This run uses the ASAP7 PDK with modified .lib files. The gates' delay, capacitance and power values were changed, so the results differ from those of the original ASAP7. The other PDK files (.lef, .gds, wire RC) are unchanged.

[src/rtl/led_frame_seq.sv]
// Frame sequencer for the 8-strip LED wall: walks the bit-plane RAM, presents one
// vector per LED bit period, then holds a reset gap. Optional macro: FRAME_LOOP_EN.
module led_frame_seq #(
    parameter int unsigned NUM_LEDS = 64,
    parameter int unsigned SLOT_CYC = 25,
    parameter int unsigned RST_CYC  = 10000,
    parameter int unsigned ADDR_W   = 11
) (
    input  logic              clk_in,
    input  logic              ar,
    input  logic              start,
`ifdef FRAME_LOOP_EN
    input  logic              stop,
`endif
    output logic              rd_en,
    output logic [ADDR_W-1:0] rd_addr,
    input  logic [7:0]        rd_data,
    output logic [7:0]        sr_data,
    output logic              bit_tick,
    output logic              gap,
    output logic              busy,
    output logic              done
);

    localparam int unsigned BIT_CYC  = 3 * SLOT_CYC;
    localparam int unsigned NUM_BITS = NUM_LEDS * 24;
    localparam int unsigned CNT_MAX  = (BIT_CYC > RST_CYC) ? BIT_CYC : RST_CYC;
    localparam int unsigned CNT_W    = $clog2(CNT_MAX + 1);
    localparam logic [ADDR_W-1:0] LAST_ADDR = ADDR_W'(NUM_BITS - 1);

    typedef enum logic [1:0] {S_IDLE, S_LOAD, S_SHIFT, S_GAP} state_t;

    state_t           state;
    logic [CNT_W-1:0] cnt;
    logic             last;

`ifdef FRAME_LOOP_EN
    logic stop_flag;

    // Sticky stop request, consumed at the end of the current gap
    always_ff @(posedge clk_in or posedge ar) begin
        if (ar) begin
            stop_flag <= 1'b0;
        end else if (state == S_GAP && cnt == CNT_W'(RST_CYC - 1)) begin
            stop_flag <= 1'b0;
        end else if (busy && stop) begin
            stop_flag <= 1'b1;
        end
    end
`endif

    always_ff @(posedge clk_in or posedge ar) begin
        if (ar) begin
            state    <= S_IDLE;
            cnt      <= '0;
            last     <= 1'b0;
            rd_en    <= 1'b0;
            rd_addr  <= '0;
            sr_data  <= 8'h00;
            bit_tick <= 1'b0;
            gap      <= 1'b0;
            busy     <= 1'b0;
            done     <= 1'b0;
        end else begin
            rd_en    <= 1'b0;
            bit_tick <= 1'b0;
            done     <= 1'b0;
            case (state)
                S_IDLE: begin
                    // A start coinciding with done is dropped
                    if (start && !done) begin
                        state   <= S_LOAD;
                        busy    <= 1'b1;
                        rd_en   <= 1'b1;
                        rd_addr <= '0;
                        cnt     <= CNT_W'(1);
                        last    <= 1'b0;
                    end
                end
                S_LOAD: begin
                    // cnt 0 only on a looped restart, where the read is issued here
                    if (cnt == CNT_W'(0)) begin
                        rd_en <= 1'b1;
                        cnt   <= CNT_W'(1);
                    end else if (cnt == CNT_W'(1)) begin
                        cnt <= CNT_W'(2);
                    end else begin
                        sr_data  <= rd_data;
                        bit_tick <= 1'b1;
                        cnt      <= '0;
                        state    <= S_SHIFT;
                    end
                end
                S_SHIFT: begin
                    if (cnt == CNT_W'(BIT_CYC - 1)) begin
                        cnt <= '0;
                        if (last) begin
                            state   <= S_GAP;
                            sr_data <= 8'h00;
                            gap     <= 1'b1;
                        end else begin
                            sr_data  <= rd_data;
                            bit_tick <= 1'b1;
                        end
                    end else begin
                        cnt <= cnt + CNT_W'(1);
                        // Prefetch so the data lands exactly on the period boundary
                        if (cnt == CNT_W'(BIT_CYC - 3)) begin
                            if (rd_addr == LAST_ADDR) begin
                                last <= 1'b1;
                            end else begin
                                rd_en   <= 1'b1;
                                rd_addr <= rd_addr + ADDR_W'(1);
                            end
                        end
                    end
                end
                S_GAP: begin
                    if (cnt == CNT_W'(RST_CYC - 1)) begin
                        gap  <= 1'b0;
                        done <= 1'b1;
                        cnt  <= '0;
                        last <= 1'b0;
`ifdef FRAME_LOOP_EN
                        if (!(stop_flag || stop)) begin
                            state   <= S_LOAD;
                            rd_addr <= '0;
                        end else begin
                            state <= S_IDLE;
                            busy  <= 1'b0;
                        end
`else
                        state <= S_IDLE;
                        busy  <= 1'b0;
`endif
                    end else begin
                        cnt <= cnt + CNT_W'(1);
                    end
                end
                default: state <= S_IDLE;
            endcase
        end
    end

endmodule

[config.mk]
export PLATFORM = asap7
export DESIGN_NAME = led_frame_seq
export DESIGN_NICKNAME = d
export VERILOG_FILES = /design/src/rtl/led_frame_seq.sv
export SDC_FILE = /design/constraint.sdc
export NUM_CORES = 1
export LEC_CHECK = 0
export ABC_CLOCK_PERIOD_IN_PS = 172
export BC_NLDM_LIB_FILES = /design/modified/asap7sc7p5t_AO_RVT_FF_nldm_211120.lib /design/modified/asap7sc7p5t_INVBUF_RVT_FF_nldm_220122.lib /design/modified/asap7sc7p5t_OA_RVT_FF_nldm_211120.lib /design/modified/asap7sc7p5t_SIMPLE_RVT_FF_nldm_211120.lib /design/modified/asap7sc7p5t_SEQ_RVT_FF_nldm_220123.lib
export BUFFER_PORTS_ARGS = -buffer_cell BUFx2_ASAP7_75t_R
export CAP_MARGIN = 20
export CORE_MARGIN = 1
export CORE_UTILIZATION = 53
export CORNER = BC
export CTS_CLUSTER_DIAMETER = 25
export CTS_CLUSTER_SIZE = 30
export DETAILED_ROUTE_END_ITERATION = 8
export PLACE_DENSITY = 0.78
export SYNTH_ARGS = -nofsm -noshare
export SYNTH_HDL_FRONTEND = slang
export SYNTH_SLANG_ARGS = --single-unit
[constraint.sdc]
# times in ps, capacitances in fF
create_clock -name clk_in -period 172 [get_ports clk_in]
set_input_delay 34.4 -clock clk_in [delete_from_list [all_inputs] [get_ports clk_in]]
set_output_delay 34.4 -clock clk_in [all_outputs]
set_load 1 [all_outputs]
[asap7_excerpts/config.mk]
# From asap7/config.mk (excerpt)
# The design's config.mk overrides what is set with ?=.
export DONT_USE_CELLS          = *x1p*_ASAP7* *xp*_ASAP7*
export DONT_USE_CELLS          += SDF* ICG*
export MIN_ROUTING_LAYER       ?= M2
export MIN_CLK_ROUTING_LAYER   ?= M4
export MAX_ROUTING_LAYER       ?= M7
[asap7_excerpts/tech.lef]
# From asap7/lef/asap7_tech_1x_201209.lef (excerpt)
LAYER M1
  TYPE ROUTING ;
  DIRECTION VERTICAL ;
  PITCH 0.036 ;
  WIDTH 0.018 ;
END M1
LAYER M2
  TYPE ROUTING ;
  DIRECTION HORIZONTAL ;
  WIDTH 0.018 ;
  PITCH 0.045 0.036 ;
END M2
LAYER M3
  TYPE ROUTING ;
  DIRECTION VERTICAL ;
  PITCH 0.036 ;
  WIDTH 0.018 ;
END M3
LAYER M4
  TYPE ROUTING ;
  DIRECTION HORIZONTAL ;
  PITCH 0.048 ;
  WIDTH 0.024 ;
END M4
LAYER M5
  TYPE ROUTING ;
  DIRECTION VERTICAL ;
  PITCH 0.048 ;
  WIDTH 0.024 ;
END M5
LAYER M6
  TYPE ROUTING ;
  DIRECTION HORIZONTAL ;
  PITCH 0.064 ;
  WIDTH 0.032 ;
END M6
LAYER M7
  TYPE ROUTING ;
  DIRECTION VERTICAL ;
  PITCH 0.064 ;
  WIDTH 0.032 ;
  TYPE ROUTING ;
  DIRECTION VERTICAL ;
END M7
# From asap7/lef/asap7sc7p5t_28_R_1x_220121a.lef (excerpt)
SITE asap7sc7p5t
  CLASS CORE ;
  SIZE 0.054 BY 0.270 ;
END asap7sc7p5t
[asap7_excerpts/setRC.tcl]
# From asap7/setRC.tcl (excerpt)
# Resistance in kohm and capacitance in fF, per um of wire. Final timing uses extracted values instead.
set_layer_rc -layer M2 -resistance 4.62311E-02 -capacitance 1.84542E-01
set_layer_rc -layer M3 -resistance 3.63251E-02 -capacitance 1.53955E-01
set_layer_rc -layer M4 -resistance 2.03083E-02 -capacitance 1.89434E-01
set_layer_rc -layer M5 -resistance 1.93005E-02 -capacitance 1.71593E-01
set_layer_rc -layer M6 -resistance 1.18619E-02 -capacitance 1.76146E-01
set_layer_rc -layer M7 -resistance 1.25311E-02 -capacitance 1.47030E-01
set_wire_rc -signal -resistance 3.23151E-02 -capacitance 1.73323E-01
set_wire_rc -clock -resistance 5.13971E-02 -capacitance 1.44549E-01
[asap7_excerpts/modified/cells.lib]
/* Modified .lib (not the original ASAP7 values) */
/* An excerpt, not the whole library; the values are the modified ones that the flow read. Cells:
   for some kinds of gate, the type with the most instances after synthesis (run 1). It also covers
   part of the worst setup path after layout (run 1). Delay tables are given for some arcs of that
   path, cut to the rows and columns near its slews and loads. Of an arc's conditions, only those
   that set its delay on the path are kept. The other tables are samples, cut to their first index
   points. All files have the units and conditions of the first. Other cells, attributes and tables
   are omitted. */
/* /design/modified/asap7sc7p5t_AO_RVT_FF_nldm_211120.lib (modified) */
library (asap7sc7p5t_AO_RVT_FF_nldm_211120) {
  delay_model : table_lookup;
  capacitive_load_unit (1,ff);
  leakage_power_unit : "1pW";
  time_unit : "1ps";
  voltage_unit : "1V";
  nom_voltage : 0.77;
  lu_table_template (delay_template_7x7_x1) {
    variable_1 : input_net_transition;
    variable_2 : total_output_net_capacitance;
  }
  cell (AO21x1_ASAP7_75t_R) {
    area : 0.08748;
    leakage_power () {
      value : 82.8353;
    }
    pin (Y) {
      direction : output;
      function : "(A1 * A2) + (B)";
      timing () {
        related_pin : "A1";
        timing_sense : positive_unate;
        timing_type : combinational;
        cell_rise (delay_template_7x7_x1) {
          index_1 ("10, 20, 40");
          index_2 ("0.72, 1.44");
          values ( \
            "13.9726, 16.3828", \
            "15.5103, 17.9647", \
            "17.6403, 20.1255" \
          );
        }
      }
      timing () {
        related_pin : "B";
        timing_sense : positive_unate;
        timing_type : combinational;
        when : "(!A1 * A2)";
        cell_rise (delay_template_7x7_x1) {
          index_1 ("5, 10, 20");
          index_2 ("0.72, 1.44, 2.88");
          values ( \
            "10.9636, 13.2264, 17.3793", \
            "12.5417, 14.7747, 18.9407", \
            "14.7905, 17.0697, 21.2773" \
          );
        }
      }
    }
    pin (A1) {
      direction : input;
      capacitance : 0.589008;
    }
    pin (A2) {
      direction : input;
      capacitance : 0.602464;
    }
    pin (B) {
      direction : input;
      capacitance : 0.60274;
    }
  }
}
/* /design/modified/asap7sc7p5t_INVBUF_RVT_FF_nldm_220122.lib (modified) */
library (asap7sc7p5t_INVBUF_RVT_FF_nldm_211120) {
  lu_table_template (delay_template_7x7_x1) {
    variable_1 : input_net_transition;
    variable_2 : total_output_net_capacitance;
  }
  power_lut_template (power_template_7x7_x1) {
    variable_1 : input_transition_time;
    variable_2 : total_output_net_capacitance;
  }
  cell (BUFx2_ASAP7_75t_R) {
    area : 0.0729;
    leakage_power () {
      value : 60.885;
    }
    pin (Y) {
      direction : output;
      function : "A";
    }
    pin (A) {
      direction : input;
      capacitance : 0.611665;
    }
  }
  cell (BUFx6f_ASAP7_75t_R) {
    area : 0.1458;
    pin (Y) {
      direction : output;
      function : "A";
      timing () {
        related_pin : "A";
        timing_sense : positive_unate;
        timing_type : combinational;
        cell_rise (delay_template_7x7_x1) {
          index_1 ("10, 20, 40");
          index_2 ("5.76, 11.52");
          values ( \
            "13.0008, 15.6216", \
            "15.3001, 17.9322", \
            "18.4691, 21.1672" \
          );
        }
      }
    }
    pin (A) {
      direction : input;
      capacitance : 1.41315;
    }
  }
  cell (INVx1_ASAP7_75t_R) {
    area : 0.04374;
    leakage_power () {
      value : 29.0284;
    }
    pin (Y) {
      direction : output;
      function : "!A";
      timing () {
        related_pin : "A";
        timing_sense : negative_unate;
        timing_type : combinational;
        cell_rise (delay_template_7x7_x1) {
          index_1 ("5, 10, 20");
          index_2 ("0.72, 1.44, 2.88");
          values ( \
            "4.42733, 6.11076, 9.4072", \
            "5.68724, 7.54427, 10.8259", \
            "7.47025, 9.93696, 13.8239" \
          );
        }
      }
      internal_power () {
        related_pin : "A";
        rise_power (power_template_7x7_x1) {
          index_1 ("5, 10, 20");
          index_2 ("0.72, 1.44");
          values ( \
            "0.143625, 0.14792", \
            "0.138286, 0.140871", \
            "0.140151, 0.141161" \
          );
        }
      }
    }
    pin (A) {
      direction : input;
      capacitance : 0.74525;
    }
  }
}
/* /design/modified/asap7sc7p5t_OA_RVT_FF_nldm_211120.lib (modified) */
library (asap7sc7p5t_OA_RVT_FF_nldm_211120) {
  lu_table_template (delay_template_7x7_x1) {
    variable_1 : input_net_transition;
    variable_2 : total_output_net_capacitance;
  }
  cell (OA21x2_ASAP7_75t_R) {
    area : 0.10206;
    leakage_power () {
      value : 107.738;
    }
    pin (Y) {
      direction : output;
      function : "(A1 * B) + (A2 * B)";
      timing () {
        related_pin : "A1";
        timing_sense : positive_unate;
        timing_type : combinational;
        cell_rise (delay_template_7x7_x1) {
          index_1 ("5, 10");
          index_2 ("1.44, 2.88");
          values ( \
            "13.2553, 15.4", \
            "14.4939, 16.6391" \
          );
        }
      }
    }
    pin (A1) {
      direction : input;
      capacitance : 0.803864;
    }
    pin (A2) {
      direction : input;
      capacitance : 0.843037;
    }
    pin (B) {
      direction : input;
      capacitance : 0.827217;
    }
  }
}
/* /design/modified/asap7sc7p5t_SIMPLE_RVT_FF_nldm_211120.lib (modified) */
library (asap7sc7p5t_SIMPLE_RVT_FF_nldm_250407) {
  lu_table_template (delay_template_7x7) {
    variable_1 : input_net_transition;
    variable_2 : total_output_net_capacitance;
  }
  power_lut_template (power_template_7x7) {
    variable_1 : input_transition_time;
    variable_2 : total_output_net_capacitance;
  }
  cell (AND2x2_ASAP7_75t_R) {
    area : 0.08748;
    cell_leakage_power : 71.2838;
    leakage_power () {
      value : 71.2838;
    }
    pin (Y) {
      direction : output;
      function : "(A * B)";
      internal_power () {
        related_pin : "B";
        rise_power (power_template_7x7) {
          index_1 ("5, 10");
          index_2 ("1.44, 2.88");
          values ( \
            "0.358034, 0.36999", \
            "0.35262, 0.363071" \
          );
        }
      }
    }
    pin (A) {
      direction : input;
      capacitance : 0.531595;
    }
    pin (B) {
      direction : input;
      capacitance : 0.54239;
    }
  }
  cell (AND3x1_ASAP7_75t_R) {
    area : 0.08748;
    pin (Y) {
      direction : output;
      function : "(A * B * C)";
      timing () {
        related_pin : "C";
        timing_sense : positive_unate;
        timing_type : combinational;
        cell_rise (delay_template_7x7) {
          index_1 ("10, 20, 40");
          index_2 ("0.72, 1.44, 2.88");
          values ( \
            "16.9138, 19.3841, 23.616", \
            "18.0525, 20.531, 24.7743", \
            "19.6932, 22.241, 26.5564" \
          );
        }
      }
    }
    pin (A) {
      direction : input;
      capacitance : 0.614123;
    }
    pin (B) {
      direction : input;
      capacitance : 0.5757;
    }
    pin (C) {
      direction : input;
      capacitance : 0.606692;
    }
  }
  cell (AND4x2_ASAP7_75t_R) {
    area : 0.11664;
    pin (Y) {
      direction : output;
      function : "(A * B * C * D)";
      timing () {
        related_pin : "B";
        timing_sense : positive_unate;
        timing_type : combinational;
        cell_rise (delay_template_7x7) {
          index_1 ("10, 20, 40");
          index_2 ("2.88, 5.76");
          values ( \
            "27.8356, 32.8933", \
            "29.7413, 34.7946", \
            "33.3614, 38.47" \
          );
        }
      }
    }
    pin (A) {
      direction : input;
      capacitance : 0.617437;
    }
    pin (B) {
      direction : input;
      capacitance : 0.576823;
    }
    pin (C) {
      direction : input;
      capacitance : 0.574685;
    }
    pin (D) {
      direction : input;
      capacitance : 0.591352;
    }
  }
  cell (NAND2x1_ASAP7_75t_R) {
    area : 0.08748;
    cell_leakage_power : 47.4648;
    leakage_power () {
      value : 47.4648;
    }
    pin (Y) {
      direction : output;
      function : "(!A) + (!B)";
      timing () {
        related_pin : "A";
        timing_sense : negative_unate;
        timing_type : combinational;
        cell_rise (delay_template_7x7) {
          index_1 ("5, 10");
          index_2 ("0.72, 1.44, 2.88");
          values ( \
            "6.66925, 8.39119, 11.7384", \
            "8.07882, 9.81105, 13.181" \
          );
        }
      }
    }
    pin (A) {
      direction : input;
      capacitance : 1.40267;
    }
    pin (B) {
      direction : input;
      capacitance : 1.40471;
    }
  }
  cell (NOR2x1_ASAP7_75t_R) {
    area : 0.08748;
    cell_leakage_power : 43.5793;
    leakage_power () {
      value : 43.5793;
    }
    pin (Y) {
      direction : output;
      function : "(!A * !B)";
      timing () {
        related_pin : "A";
        timing_sense : negative_unate;
        timing_type : combinational;
        cell_rise (delay_template_7x7) {
          index_1 ("5, 10");
          index_2 ("0.72, 1.44, 2.88");
          values ( \
            "6.79579, 8.68784, 12.3885", \
            "8.01646, 9.9689, 13.688" \
          );
        }
      }
    }
    pin (A) {
      direction : input;
      capacitance : 1.28554;
    }
    pin (B) {
      direction : input;
      capacitance : 1.30294;
    }
  }
  cell (OR4x1_ASAP7_75t_R) {
    area : 0.10206;
    cell_leakage_power : 48.486;
    leakage_power () {
      value : 48.486;
    }
    pin (Y) {
      direction : output;
      function : "(A) + (B) + (C) + (D)";
      timing () {
        related_pin : "A";
        timing_sense : positive_unate;
        timing_type : combinational;
        cell_rise (delay_template_7x7) {
          index_1 ("5, 10, 20");
          index_2 ("0.72, 1.44");
          values ( \
            "6.7463, 8.13923", \
            "7.71023, 9.10483", \
            "9.03897, 10.4614" \
          );
        }
      }
    }
    pin (A) {
      direction : input;
      capacitance : 0.775177;
    }
    pin (B) {
      direction : input;
      capacitance : 0.724101;
    }
    pin (C) {
      direction : input;
      capacitance : 0.722554;
    }
    pin (D) {
      direction : input;
      capacitance : 0.743923;
    }
  }
  cell (TIEHIx1_ASAP7_75t_R) {
    area : 0.04374;
    cell_leakage_power : 0.458368;
    leakage_power () {
      value : 0.458368;
    }
    pin (H) {
      direction : output;
      function : "1";
    }
  }
  cell (XNOR2x2_ASAP7_75t_R) {
    area : 0.16038;
    cell_leakage_power : 108.055;
    leakage_power () {
      value : 108.055;
    }
    pin (Y) {
      direction : output;
      function : "(A * B) + (!A * !B)";
      timing () {
        related_pin : "A";
        timing_sense : non_unate;
        timing_type : combinational;
        cell_rise (delay_template_7x7) {
          index_1 ("5, 10");
          index_2 ("1.44, 2.88");
          values ( \
            "20.5279, 22.7727", \
            "21.6718, 23.9219" \
          );
        }
      }
    }
    pin (A) {
      direction : input;
      capacitance : 1.22293;
    }
    pin (B) {
      direction : input;
      capacitance : 1.1462;
    }
  }
}
/* /design/modified/asap7sc7p5t_SEQ_RVT_FF_nldm_220123.lib (modified) */
library (asap7sc7p5t_SEQ_RVT_FF_nldm_220123) {
  lu_table_template (delay_template_7x7) {
    variable_1 : input_net_transition;
    variable_2 : total_output_net_capacitance;
  }
  power_lut_template (passive_power_template_7x1) {
    variable_1 : input_transition_time;
  }
  cell (DFFASRHQNx1_ASAP7_75t_R) {
    area : 0.37908;
    leakage_power () {
      value : 135.376;
    }
    pin (QN) {
      direction : output;
      function : "IQN";
      timing () {
        related_pin : "CLK";
        timing_sense : non_unate;
        timing_type : rising_edge;
        cell_rise (delay_template_7x7) {
          index_1 ("10, 20, 40, 80");
          index_2 ("1.44, 2.88");
          values ( \
            "30.2407, 34.44", \
            "32.1906, 36.3896", \
            "35.0178, 39.218", \
            "38.7259, 42.9234" \
          );
        }
      }
    }
    pin (CLK) {
      direction : input;
      capacitance : 0.639003;
      internal_power () {
        when : "(!D * !RESETN * !SETN * !QN)";
        rise_power (passive_power_template_7x1) {
          index_1 ("5, 10");
          values ( \
            "0.26091, 0.257135" \
          );
        }
      }
    }
    pin (D) {
      direction : input;
      capacitance : 0.791755;
    }
    pin (RESETN) {
      direction : input;
      capacitance : 1.01969;
    }
    pin (SETN) {
      direction : input;
      capacitance : 1.47886;
    }
    ff (IQN,IQNN) {
      clear : "!SETN";
      clocked_on : "CLK";
      next_state : "!D";
      preset : "!RESETN";
    }
  }
}
# results with the modified .lib
Cells and area after synthesis (run 1), for the excerpt's cell types
cells by type
  cell              number  total area (um2)
  DFFASRHQNx1       41      15.542
  INVx1             35      1.531
  AND2x2            22      1.925
  AND3x1            16      1.400
  NOR2x1            16      1.400
  AO21x1            14      1.225
  OR4x1             11      1.123
  NAND2x1           11      0.962
  BUFx2             11      0.802
  OA21x2            9       0.919
  XNOR2x2           5       0.802
  BUFx6f            2       0.292
  AND4x2            1       0.117
  TIEHIx1           1       0.044
  other types (26)  81      9.900
  all cells         276     37.981

Slew, load and delay along the final worst setup path (run 1)
Extracted parasitics: loads include the wires, and delays are computed at the effective capacitance, not at the whole load.

launch
  kind = register to register
  launch clock arrival = 38.2 ps

arc by arc
  cell         pins       transitions   input wire delay (ps)  input transition (ps)  load capacitance (fF)  cell delay (ps)  arrival at the output (ps)
  DFFASRHQNx1  CLK -> QN  rise -> rise  0.0                    30.3                   1.72                   34.4             72.6
  AND4x2       B -> Y     rise -> rise  0.2                    14.7                   5.51                   33.0             105.7
  AND3x1       C -> Y     rise -> rise  0.7                    24.0                   2.56                   24.0             130.4
  AO21x1       A1 -> Y    rise -> rise  0.4                    19.2                   1.44                   17.8             148.6
  BUFx6f       A -> Y     rise -> rise  0.1                    12.7                   9.62                   14.6             163.3
  AND3x1       C -> Y     rise -> rise  2.0                    14.0                   0.77                   17.5             182.8
  AO21x1       B -> Y     rise -> rise  0.1                    8.9                    1.07                   13.2             196.1

at the end point
  arrival = 196.2 ps
  required time = 199.1 ps
  path slack = 2.9 ps

# results with the modified .lib
==> reports/qor.log, run 1 <==
qor: status.run_status finished, final reports clean
qor: sta.timing_worst_slew_pin_value 108 ps
qor: die.row_count 31
qor: cts.cts_htree_levels 2
qor: cells_and_area.layout.core_utilization 0.671
qor: die.chipWidth 10.5 um
qor: die.num_io_pins 35
qor: global_route.maximum_number_of_pins_on_one_net_before_global_route_repair 42
qor: routing.drt.antenna.violating_nets 0
qor: synthesis.synth_warnings 1
qor: pwr.netSwitchingFraction 0.435
qor: placed_design.detailedPlacementHpwl 583 um
qor: sta.final.min_clock_period 169 ps
qor: cts.tritoncts_num_sinks 41
qor: sta.worst_clock_skew 4.71 ps
qor: pwr.totalPowerFinal 394 uW
qor: pwr.worst_ir_drop_vdd 3.84 mV
qor: global_route.via_count_of_the_first_global_routing_pass 2682
qor: placed_design.port_buffers 34
qor: cts.numCtsBuffers 5
qor: global_route.global_route.peak_usage_layer M3
qor: routing.num_vias 2946
qor: sta.setup-tns-final 0 ps
qor: pwr.power.share.clock 0.456
qor: sta.rsz0062_at_grt yes
qor: synthesis.synth.ff_latch_count 41
qor: synthesis.dominantRegCellSynth DFFASRHQNx1_ASAP7_75t_R
qor: routing.drt_pass1_iterations 6
qor: cts.cts_tree done
qor: critical_path.setup.worst_path.start cnt[10]
qor: pwr.leakage 22.8 nW
qor: cells_and_area.nFillCells 364
qor: critical_path.rr_startpoint cnt[10]
qor: die.placeableCoreArea 70.5 um2
qor: sta.fmaxAchievable 5.91 GHz
qor: cts.clock-root-buffer BUFx2_ASAP7_75t_R
qor: critical_path.timing.setup.critical_path_class reg2reg
qor: pwr.net_switching_power_figure 172 uW
qor: die.die_area 110 um2
qor: synthesis.asyncSetResetFlopFracSynth 1.00
qor: critical_path.worst-endpoint-required 199 ps
qor: critical_path.worst_ep_arrival_time 196 ps
qor: pwr.pwr-share-comb 0.098
qor: pwr.pwr_cell_area 8330 nW/um2
qor: global_route.grt_use_m3 0.188
qor: routing.drt_first_iter_violations 103
qor: global_route.groute.usage.overall 0.0849
qor: worst_hold_path.min_path_type in2reg
qor: cts.hold_buffers 0
qor: cells_and_area.layout-drive-gt1-share 0.410
qor: critical_path.maximum_fanout_along_the_worst_path 10
qor: cts.clk_pin_slew_worst_paths 30 ps
qor: routing.routed-wl-m4 78 um
qor: synthesis.post_synth_instance_area 38.0 um2
qor: global_route.grt_util_m4 0.0209
qor: global_route.grt_pass1_wl 1220 um
qor: sta.final-hold-violation-count 0
qor: synthesis.seq_area_frac_synth 0.409
qor: routing.route.detailed.drc 0
qor: sta.fin_hold_ws 21.7 ps
qor: run.maxCapViolCount 0
qor: cells_and_area.footprint_of_the_multi_input_gates 19.5 um2
qor: critical_path.worst-r2r-cell-count 6
qor: cts.maximum_count_of_clock_buffers_along_a_single_path 2
qor: sta.timing.final.setup_violations 0
qor: routing.total_routed_wire_length_on_the_m2_layer 269 um
qor: synthesis.postSynthAreaPerCell 0.138 um2
qor: die.initial_core_util 0.539
qor: pwr.seq_power_share 0.447
qor: critical_path.cp-start-kind flip-flop
qor: cells_and_area.signed_area_change_from_the_synthesized_netlist_to_the_final_layout 24.6%
qor: cells_and_area.layout.area.seq 15.5 um2
qor: die.chipHeight 10.5 um
qor: sta.slew-limit-headroom 0.661
qor: cells_and_area.antenna-diode-count 0
qor: global_route.groute.layer.m2.usage 0.184
qor: cells_and_area.design.final.nets 393
qor: synthesis.synthCells 276
qor: critical_path.cp-endpoint sr_data[7]
qor: placed_design.gp_congestion 0.547
qor: global_route.globalRouteOverflowTotal 0
qor: cts.worst_skew_pair.late_latency 39 ps
qor: critical_path.cp-end-kind flip-flop
qor: critical_path.worstReg2RegEnd sr_data[7]
qor: pwr.internal_power 223 uW
qor: sta.fin_crit_sh 0.983
qor: routing.routed-wl-m3 414 um
qor: critical_path.r2r_slack 3 ps
qor: routing.detail_route.vias_per_cell 6.62
qor: routing.route.detailed.wl_per_inst 1.74 um
qor: sta.finalMaxSlewViolations 0
qor: routing.detail_route.wirelength 776 um
qor: synthesis.count_of_distinct_cell_types_in_the_synthesized_netlist 40
-- cells in the mapped netlist (2+ instances only) --
cell type / count / area, um2
DFFASRHQNx1_ASAP7_75t_R: 41 / 15.5
INVx1_ASAP7_75t_R: 35 / 1.53
AND2x2_ASAP7_75t_R: 22 / 1.92
AND3x1_ASAP7_75t_R: 16 / 1.40
NOR2x1_ASAP7_75t_R: 16 / 1.40
AO21x1_ASAP7_75t_R: 14 / 1.22
BUFx2_ASAP7_75t_R: 11 / 0.802
NAND2x1_ASAP7_75t_R: 11 / 0.962
OR4x1_ASAP7_75t_R: 11 / 1.12
OR3x1_ASAP7_75t_R: 10 / 0.875
OA21x2_ASAP7_75t_R: 9 / 0.919
AO22x2_ASAP7_75t_R: 8 / 1.17
OAI21x1_ASAP7_75t_R: 8 / 0.933
AO221x1_ASAP7_75t_R: 7 / 1.02
BUFx3_ASAP7_75t_R: 5 / 0.437
OR2x2_ASAP7_75t_R: 5 / 0.437
XNOR2x2_ASAP7_75t_R: 5 / 0.802
AOI21x1_ASAP7_75t_R: 4 / 0.467
OA211x2_ASAP7_75t_R: 4 / 0.467
OR5x1_ASAP7_75t_R: 4 / 0.467
AND5x1_ASAP7_75t_R: 3 / 0.350
AO221x2_ASAP7_75t_R: 3 / 0.481
AND3x2_ASAP7_75t_R: 2 / 0.204
AND4x1_ASAP7_75t_R: 2 / 0.204
AO32x1_ASAP7_75t_R: 2 / 0.233
BUFx6f_ASAP7_75t_R: 2 / 0.292
NAND3x1_ASAP7_75t_R: 2 / 0.321
XOR2x2_ASAP7_75t_R: 2 / 0.321
-- timing repair --
| action | CTS | global route |
|---|---|---|
| setup endpoints to repair | 12 | 24 |
| setup buffers | 2 | 7 |
| resized for setup | 1 | 3 |
| cloned | 0 | 1 |
| pin swaps | 1 | 3 |
-- area by class of cell --
cell class,count,area share
tie,41,0.0379
clock inverter,2,0.00308
clock buffer,6,0.00986
timing repair buffer,76,0.136
inverter,36,0.0336
sequential,41,0.328
tap,62,0.0382
multi-input combinational,181,0.413
-- sequential cells by signal (all words and copies together) (netlist names) --
name	cells
sr_data	8
cnt	14
done	1
bit_tick	1
rd_addr	11
state	2
rd_en	1
last	1
busy	1
gap	1
-- stage by stage --
stage          area (um2)  std cells  worst slack (ps)
6_report             47.3        445              2.89
2_1_floorplan        39.7        316             -2.56
5_1_grt              47.3        445             -1.36
3_3_place_gp         45.5        427             -1.09
4_1_cts              46.3        437              1.12
3_5_place_dp         45.5        427             -5.14
-- power groups by stage --
stage / registers, mW / clock network (mW) / logic, mW
2_1_floorplan: 0.182 / 0 / 0.0290
3_3_place_gp: 0.182 / 0 / 0.0380
3_5_place_dp: 0.182 / 0 / 0.0382
4_1_cts: 0.176 / 0.182 / 0.0382
5_1_grt: 0.176 / 0.193 / 0.0410
6_report: 0.176 / 0.180 / 0.0385
-- worst max-delay path: stages (launching register included) --
cell and delay [ps]:
DFFASRHQNx1_ASAP7_75t_R 34, AND4x2_ASAP7_75t_R 33, AND3x1_ASAP7_75t_R 24, AO21x1_ASAP7_75t_R 18
BUFx6f_ASAP7_75t_R 15, AND3x1_ASAP7_75t_R 18, AO21x1_ASAP7_75t_R 13
-- how the worst min path moves through the flow --
stage,slack [ps],cells after the start,startpoint,endpoint
after floorplan,28,1,busy,busy
after global routing,20,3,rd_data[2],sr_data[2]
after global placement,29,1,busy,busy
after detailed placement,30,1,busy,busy
final,22,3,rd_data[1],sr_data[1]
after CTS,21,3,rd_data[2],sr_data[2]
-- layout by cell type, fill, tap and decap left out, types with 3 or more instances in the layout --
master / instances
TIEHIx1_ASAP7_75t_R: 41
OR4x1_ASAP7_75t_R: 9
OR4x2_ASAP7_75t_R: 3
BUFx6f_ASAP7_75t_R: 5
OR3x1_ASAP7_75t_R: 10
INVx1_ASAP7_75t_R: 35
OR5x1_ASAP7_75t_R: 4
NAND2x1_ASAP7_75t_R: 11
OR2x2_ASAP7_75t_R: 5
AOI21x1_ASAP7_75t_R: 4
OA211x2_ASAP7_75t_R: 4
AO22x2_ASAP7_75t_R: 8
XNOR2x2_ASAP7_75t_R: 5
BUFx2_ASAP7_75t_R: 39
AND3x1_ASAP7_75t_R: 16
NOR2x1_ASAP7_75t_R: 16
AND5x1_ASAP7_75t_R: 3
AO21x1_ASAP7_75t_R: 14
AND2x2_ASAP7_75t_R: 22
OA21x2_ASAP7_75t_R: 9
BUFx3_ASAP7_75t_R: 37
OAI21x1_ASAP7_75t_R: 8
DFFASRHQNx1_ASAP7_75t_R: 41
AO221x2_ASAP7_75t_R: 3
AO221x1_ASAP7_75t_R: 7
-- logic make-up after synthesis --
kind of cell | Yosys count | synth area share
and+or+nand+nor | 110 | 0.276
xor gates and xnor gates | 7 | 0.0296
DFF | 41 | 0.409
buffers and inverters | 54 | 0.0821
other | 1 | 0.00115
AOI/OAI and AO/OA | 63 | 0.202
-- metal layers --
| layer | vias up | part of all wire |
|---|---|---|
| M7 | - | 0 |
| M6 | 0 | 0 |
| M5 | 0 | 0.018 |
| M4 | 25 | 0.10 |
| M3 | 197 | 0.53 |
| M2 | 1591 | 0.35 |
| M1 | 1133 | - |
No activity file was read; power rests on OpenSTA's default activity.
==> run 2, diff against run 1 <==
Settings changed: PLACE_DENSITY 0.78 to default, PLACE_DENSITY_LB_ADDON from default to 0.05, RECOVER_POWER from default to 100.
# results with the modified .lib
==> run 2 against run 1 <==
Net effect: die area unchanged; critical path depth unchanged; worst setup slack got worse by 2.3 ps; total power increased by 5.5%; critical endpoint is now rd_addr[7]; largest cell class unchanged; highest routed layer unchanged.
==> reports/qor.log, run 2 (synthesis results as in run 1) <==
qor: cts.tritoncts_num_sinks 41 [unchanged]
qor: critical_path.worst-endpoint-required 200 ps [about the same]
qor: die.row_count 31 [unchanged]
qor: global_route.maximum_number_of_pins_on_one_net_before_global_route_repair 42 [unchanged]
qor: cells_and_area.top_regs cnt: 14 flops, rd_addr: 11 flops, sr_data: 8 flops
qor: cts.hold_buffers 0 [unchanged]
qor: pwr.internal_power 242 uW [+8.8%]
qor: cells_and_area.layout.core_utilization 0.666 [-0.00517]
qor: global_route.groute.usage.overall 0.0875 [+0.00264]
qor: cells_and_area.layout.cells.most_common BUFx2_ASAP7_75t_R
qor: routing.routed-wl-m3 401 um [-3.1%]
qor: routing.total_routed_wire_length_on_the_m2_layer 286 um [+6.3%]
qor: sta.final-hold-violation-count 0 [unchanged]
qor: cts.numCtsBuffers 5 [unchanged]
qor: cells_and_area.max_reg_flops 14 [unchanged]
qor: cells_and_area.registers.top_by_ff_count cnt
qor: cells_and_area.stdcell_area 47.0 um2 [-0.77%]
qor: pwr.power.share.clock 0.484 [+0.028]
qor: cells_and_area.design.final.nets 392 [-0.25%]
qor: routing.num_vias 2929 [-0.58%]
qor: sta.final.min_clock_period 171 ps [+2.25 ps]
qor: sta.rsz0062_at_grt yes
qor: die.chipWidth 10.5 um [unchanged]
qor: routing.drt_pass1_iterations 4 [-2]
qor: placed_design.gp_congestion 0.540 [-1.2%]
qor: placed_design.place_ws 3.33 ps [+8.47 ps]
qor: critical_path.worst_ep_arrival_time 199 ps [+3 ps]
qor: worst_hold_path.min_path_type in2reg
qor: critical_path.cp-start-kind flip-flop
qor: routing.detail_route.wirelength 773 um [-0.39%]
qor: cells_and_area.layout.area.seq 15.5 um2 [unchanged]
qor: critical_path.maximum_fanout_along_the_worst_path 9 [-1]
qor: sta.finalMaxSlewViolations 0 [unchanged]
qor: cts.clock-root-buffer BUFx2_ASAP7_75t_R
qor: cells_and_area.finish.cell_count_without_fillers 443 [-0.45%]
qor: critical_path.timing.setup.critical_path_class reg2reg
qor: placed_design.port_buffers 34 [unchanged]
qor: cts.clk_pin_slew_worst_paths 30 ps [about the same]
qor: placed_design.detailedPlacementHpwl 589 um [+1.0%]
qor: routing.routed-wl-m4 64 um [-18%]
qor: run.maxCapViolCount 0 [unchanged]
qor: routing.drt.antenna.violating_nets 0 [unchanged]
qor: sta.worst_clock_skew 4.61 ps [-0.0937 ps]
qor: cells_and_area.layout_common_cells BUFx2_ASAP7_75t_R (48), DFFASRHQNx1_ASAP7_75t_R (41), TIEHIx1_ASAP7_75t_R (41)
qor: cells_and_area.layout-drive-gt1-share 0.402 [-0.00835]
qor: sta.timing.final.setup_violations 0 [unchanged]
qor: cells_and_area.footprint_of_the_multi_input_gates 19.3 um2 [-1.3%]
qor: pwr.pwr-share-comb 0.093 [-0.005]
qor: global_route.globalRouteOverflowTotal 0 [unchanged]
qor: global_route.via_count_of_the_first_global_routing_pass 2732 [+1.9%]
qor: sta.fin_crit_sh 0.996 [+0.0131]
qor: placed_design.place_inst 430 [+0.70%]
qor: die.initial_core_util 0.539 [unchanged]
qor: pwr.totalPowerFinal 416 uW [+5.5%]
qor: global_route.grt_pass1_wl 1260 um [+3.2%]
qor: routing.route.detailed.drc 0 [unchanged]
qor: sta.timing_worst_slew_pin_value 146 ps [+38.0 ps]
qor: die.num_io_pins 35 [unchanged]
qor: die.chipHeight 10.5 um [unchanged]
qor: cts.worst_skew_pair.late_latency 39 ps [about the same]
qor: sta.slew-limit-headroom 0.542 [-0.119]
qor: routing.detail_route.vias_per_cell 6.61 [-0.13%]
qor: cts.maximum_count_of_clock_buffers_along_a_single_path 2 [unchanged]
qor: cts.cts_tree done
qor: die.die_area 110 um2 [unchanged]
qor: cells_and_area.antenna-diode-count 0 [unchanged]
qor: pwr.leakage 22.3 nW [-2.1%]
qor: pwr.seq_power_share 0.424 [-0.023]
qor: sta.setup-tns-final 0 ps [unchanged]
qor: routing.route.detailed.wl_per_inst 1.74 um [about the same]
qor: cts.cts_htree_levels 2 [unchanged]
qor: pwr.net_switching_power_figure 173 uW [+1.1%]
qor: cells_and_area.signed_area_change_from_the_synthesized_netlist_to_the_final_layout 23.6%
qor: pwr.worst_ir_drop_vdd 2.73 mV [-29%]
qor: die.placeableCoreArea 70.5 um2 [unchanged]
qor: pwr.netSwitchingFraction 0.417 [-0.0179]
qor: cells_and_area.nFillCells 400 [+9.9%]
qor: sta.fmaxAchievable 5.84 GHz [-1.3%]
qor: sta.finalWorstSetupSlack 0.632 ps [-2.25 ps]
qor: pwr.pwr_cell_area 8850 nW/um2 [+6.3%]
qor: routing.drt_first_iter_violations 66 [-36%]
qor: status.run_status finished, final reports clean
qor: placed_design.place_area 45.9 um2 [+0.83%]
qor: critical_path.cp-end-kind flip-flop
qor: sta.fin_hold_ws 21.3 ps [-0.466 ps]
-- run 2: cell types whose count changed in the layout (fill, tap and decap cells not counted), sizes merged --
cell   before  now
AO211       2    1
INV        38   37
-- run 2: worst paths after layout --
path | to | slack (ps) | cells past startpoint | start
worst min-delay path | sr_data[3] | 21 | 3 | rd_data[3]
worst max-delay path | rd_addr[7] | 0.6 | 6 | rd_addr[5]
max in group asynchronous | done | 100 | 3 | ar
worst min register to register | busy | 29 | 1 | busy
worst max register to register | rd_addr[7] | 0.6 | 6 | rd_addr[5]
min in group asynchronous | bit_tick | 44 | 3 | ar
-- run 2: power groups by stage --
stage          combinational (mW)  sequential, mW  clock [mW]
2_1_floorplan              0.0290           0.182           0
3_3_place_gp               0.0384           0.182           0
3_5_place_dp               0.0388           0.182           0
4_1_cts                    0.0390           0.176       0.205
5_1_grt                    0.0413           0.176       0.214
6_report                   0.0385           0.176       0.201
-- run 2: timing repair --
item	CTS	global route
setup buffers	2	4
pin swaps	1	5
setup endpoints to repair	9	6
gates resized for setup	0	0
-- run 2: cell type report --
cell class / count / share of cell area
flip-flops and latches: 41 / 0.331
clock inverters: 1 / 0.00155
well taps: 62 / 0.0385
repair buffers: 76 / 0.132
multi-input cells: 180 / 0.410
tie cells: 41 / 0.0382
inverters: 36 / 0.0338
clock buffers: 6 / 0.0146
-- run 2: per-layer routing --
layer  GRT usage  vias to the layer above  share of wire
M1             -                     1127              -
M2         0.191                     1618           0.37
M4        0.0231                       26          0.083
M3         0.190                      158           0.52
M6             0                        0              0
M7             0                        -              0
M5        0.0199                        0          0.025
-- run 2: critical path, cell delays in order (launching register included) --
cell and delay, ps:
DFFASRHQNx1_ASAP7_75t_R 37, OR4x1_ASAP7_75t_R 25, NOR2x2_ASAP7_75t_R 10, AO211x2_ASAP7_75t_R 29, BUFx6f_ASAP7_75t_R 15, AO221x2_ASAP7_75t_R 24
AO32x1_ASAP7_75t_R 20
==> run 3, diff against run 2 <==
Settings changed: ABC_CLOCK_PERIOD_IN_PS 172 to 220, CORE_UTILIZATION 53 to 65, CTS_BUF_LIST from default to BUFx8_ASAP7_75t_R.
Clock period 172 ps to 220 ps, I/O delays scaled along.
# results with the modified .lib
==> run 3 against run 2 <==
Net effect: count of clock-buffer cells in the layout is 1 lower; critical path depth down 1; routed wire length fell by 10%; worst setup slack improved by 18 ps; sequential share of layout area is 2.3 points higher; clock power is 10% lower; sequential power is 21% lower; utilization rose by 9.7 points; total power shrank 16%; first-iteration DRC count grew 30%; global-route usage up 0.96 points; combinational power shrank 23%.
==> reports/qor.log, run 3 (synthesis results as in run 1) <==
qor: die.num_io_pins 35 [unchanged]
qor: die.chipWidth 9.64 um [-7.8%]
qor: sta.final.min_clock_period 202 ps [+30.1 ps]
qor: cells_and_area.nFillCells 319 [-20%]
qor: critical_path.worst_ep_arrival_time 231 ps [+32 ps]
qor: cells_and_area.antenna-diode-count 0 [unchanged]
qor: critical_path.worst-path-buf-inv 0 [-1]
qor: pwr.leakage 19.0 nW [-15%]
qor: sta.finalMaxSlewViolations 0 [unchanged]
qor: routing.drt_first_iter_violations 86 [+30%]
qor: critical_path.slowest_delay 42 ps [+5 ps]
qor: cts.post_cts_resized 0 [unchanged]
qor: cts.maximum_count_of_clock_buffers_along_a_single_path 2 [unchanged]
qor: critical_path.r2r_slack 18 ps [+18 ps]
qor: routing.drt.antenna.violating_nets 0 [unchanged]
qor: cts.hold_buffers 0 [unchanged]
qor: cts.cts_tree done
qor: sta.fin_crit_sh 0.916 [-0.0804]
qor: cells_and_area.design.final.nets 357 [-8.9%]
qor: cells_and_area.signed_area_change_from_the_synthesized_netlist_to_the_final_layout 15.7%
qor: routing.route.detailed.wl_per_inst 1.72 um [-1.5%]
qor: sta.slew-limit-headroom 0.542 [about the same]
qor: routing.detail_route.vias_per_cell 6.89 [+4.2%]
qor: cells_and_area.max_reg_flops 14 [unchanged]
qor: sta.fmaxAchievable 4.96 GHz [-15%]
qor: placed_design.gp_congestion 0.567 [+5.0%]
qor: global_route.via_count_of_the_first_global_routing_pass 2456 [-10%]
qor: cells_and_area.layout-drive-gt1-share 0.334 [-0.0673]
qor: placed_design.detailedPlacementHpwl 515 um [-13%]
qor: routing.drt_pass1_iterations 4 [unchanged]
qor: pwr.worst_ir_drop_vdd 2.87 mV [+5.0%]
qor: die.row_count 28 [-9.7%]
qor: cells_and_area.top_regs cnt: 14 flops, rd_addr: 11 flops, sr_data: 8 flops
qor: sta.finalWorstSetupSlack 18.5 ps [+17.9 ps]
qor: cts.tritoncts_num_sinks 41 [unchanged]
qor: global_route.groute.usage.overall 0.0971 [+0.00964]
qor: critical_path.cp_top_family simple AND/OR/NAND/NOR gates
qor: sta.timing_worst_slew_pin_value 147 ps [+0.0901 ps]
qor: placed_design.place_ws 26.6 ps [+23.3 ps]
qor: sta.timing.final.setup_violations 0 [unchanged]
qor: cells_and_area.layout.area.seq 15.5 um2 [unchanged]
qor: critical_path.cp_common_cell AO21x1_ASAP7_75t_R
qor: global_route.grt_pass1_wl 1140 um [-9.3%]
qor: global_route.globalRouteOverflowTotal 0 [unchanged]
qor: die.placeableCoreArea 57.6 um2 [-18%]
qor: cells_and_area.registers.top_by_ff_count cnt
qor: critical_path.timing.setup.critical_path_class reg2reg
qor: critical_path.maximum_fanout_along_the_worst_path 10 [+1]
qor: pwr.pwr_cell_area 7940 nW/um2 [-10%]
qor: routing.detail_route.wirelength 693 um [-10%]
qor: critical_path.worst-endpoint-required 249 ps [+49 ps]
qor: cells_and_area.footprint_of_the_multi_input_gates 19.2 um2 [-0.15%]
qor: die.chipHeight 9.64 um [-7.8%]
qor: die.initial_core_util 0.660 [+0.121]
qor: cts.setup_buffers_after_cts 0 [-2]
qor: placed_design.port_buffers 34 [unchanged]
qor: die.die_area 93.0 um2 [-15%]
qor: worst_hold_path.min_path_type reg2reg
qor: cts.worst_skew_pair.late_latency 34 ps [-5 ps]
qor: sta.final-hold-violation-count 0 [unchanged]
qor: cts.clock-root-buffer BUFx8_ASAP7_75t_R
qor: sta.setup-tns-final 0 ps [unchanged]
qor: cts.numCtsBuffers 5 [unchanged]
qor: cts.clk_pin_slew_worst_paths 13 ps [-17 ps]
qor: run.maxCapViolCount 0 [unchanged]
qor: critical_path.slowest_stage DFFASRHQNx1_ASAP7_75t_R
qor: global_route.maximum_number_of_pins_on_one_net_before_global_route_repair 42 [unchanged]
qor: routing.route.detailed.drc 0 [unchanged]
qor: cells_and_area.layout_common_cells DFFASRHQNx1_ASAP7_75t_R (41), TIEHIx1_ASAP7_75t_R (41), INVx1_ASAP7_75t_R (36), BUFx2_ASAP7_75t_R (36), AND2x2_ASAP7_75t_R (22)
qor: cts.cts_htree_levels 2 [unchanged]
qor: sta.worst_clock_skew 2.20 ps [-2.41 ps]
qor: sta.rsz0062_at_grt no
qor: critical_path.cp-start-kind flip-flop
qor: critical_path.crit_chain AND4x1 -> AND3x1 -> AO21x1 -> NAND2x1 -> AO21x1
qor: routing.num_vias 2776 [-5.2%]
qor: critical_path.cp-end-kind flip-flop
qor: status.run_status finished, final reports clean
run 3: changes by cell type in the layout (fill, tap and decap cells not counted), moves of 3 or more:
| cell | previous run | this run |
|---|---|---|
| BUFx8_ASAP7_75t_R | 0 | 5 |
| BUFx2_ASAP7_75t_R | 48 | 36 |
| BUFx6f_ASAP7_75t_R | 3 | 0 |
| BUFx3_ASAP7_75t_R | 30 | 5 |
run 3: metrics by stage:
step / area (um2) / util / hold WS [ps] / std cells / power, mW
floorplan: 39.7 / - / 28.5 / 316 / 0.165
global placement: 42.9 / 0.746 / 29.4 / 395 / 0.172
detailed placement: 42.9 / 0.746 / 29.7 / 395 / 0.172
CTS: 44.0 / 0.764 / 29.8 / 403 / 0.351
global route: 43.9 / 0.763 / 30.4 / 403 / 0.360
finish: 43.9 / 0.763 / 30.0 / 403 / 0.349
run 3: final timing paths:
check | startpoint | cells after the start | endpoint
worst max register to register | cnt[11] | 5 | sr_data[2]
max in group asynchronous | ar | 3 | cnt[12]
worst min-delay path | busy | 1 | busy
worst max-delay path | cnt[11] | 5 | sr_data[2]
worst min register to register | busy | 1 | busy
min in group asynchronous | ar | 3 | rd_addr[2]
run 3: worst register-to-register path, delay by kind of cell (launching register included):
family	cells	stage delay, ps
AOI/OAI and AO/OA	2	66
DFF	1	42
and+or+nand+nor	3	90
run 3: area by class of cell:
class                   instances  share of cell area
clock buffers                   5              0.0199
clock inverters                 3             0.00431
inverters                      36              0.0362
multi-input cells             180               0.438
flip-flops and latches         41               0.354
well taps                      56              0.0372
tie cells                      41              0.0408
repair buffers                 41              0.0697
run 3: per-layer routing:
| metal | wire length (um) | track usage | vias to the layer above |
|---|---|---|---|
| M1 | - | - | 1058 |
| M2 | 274 | 0.247 | 1530 |
| M3 | 329 | 0.180 | 169 |
| M4 | 70 | 0.0259 | 19 |
| M5 | 18 | 0.0246 | 0 |
| M6 | 0 | 0 | 0 |
| M7 | 0 | 0 | - |
run 3: where the power goes:
group          switching, mW  internal (mW)  total (mW)
sequential          0.000868          0.138       0.139
combinational         0.0222        0.00766      0.0298
clock                  0.114         0.0662       0.180
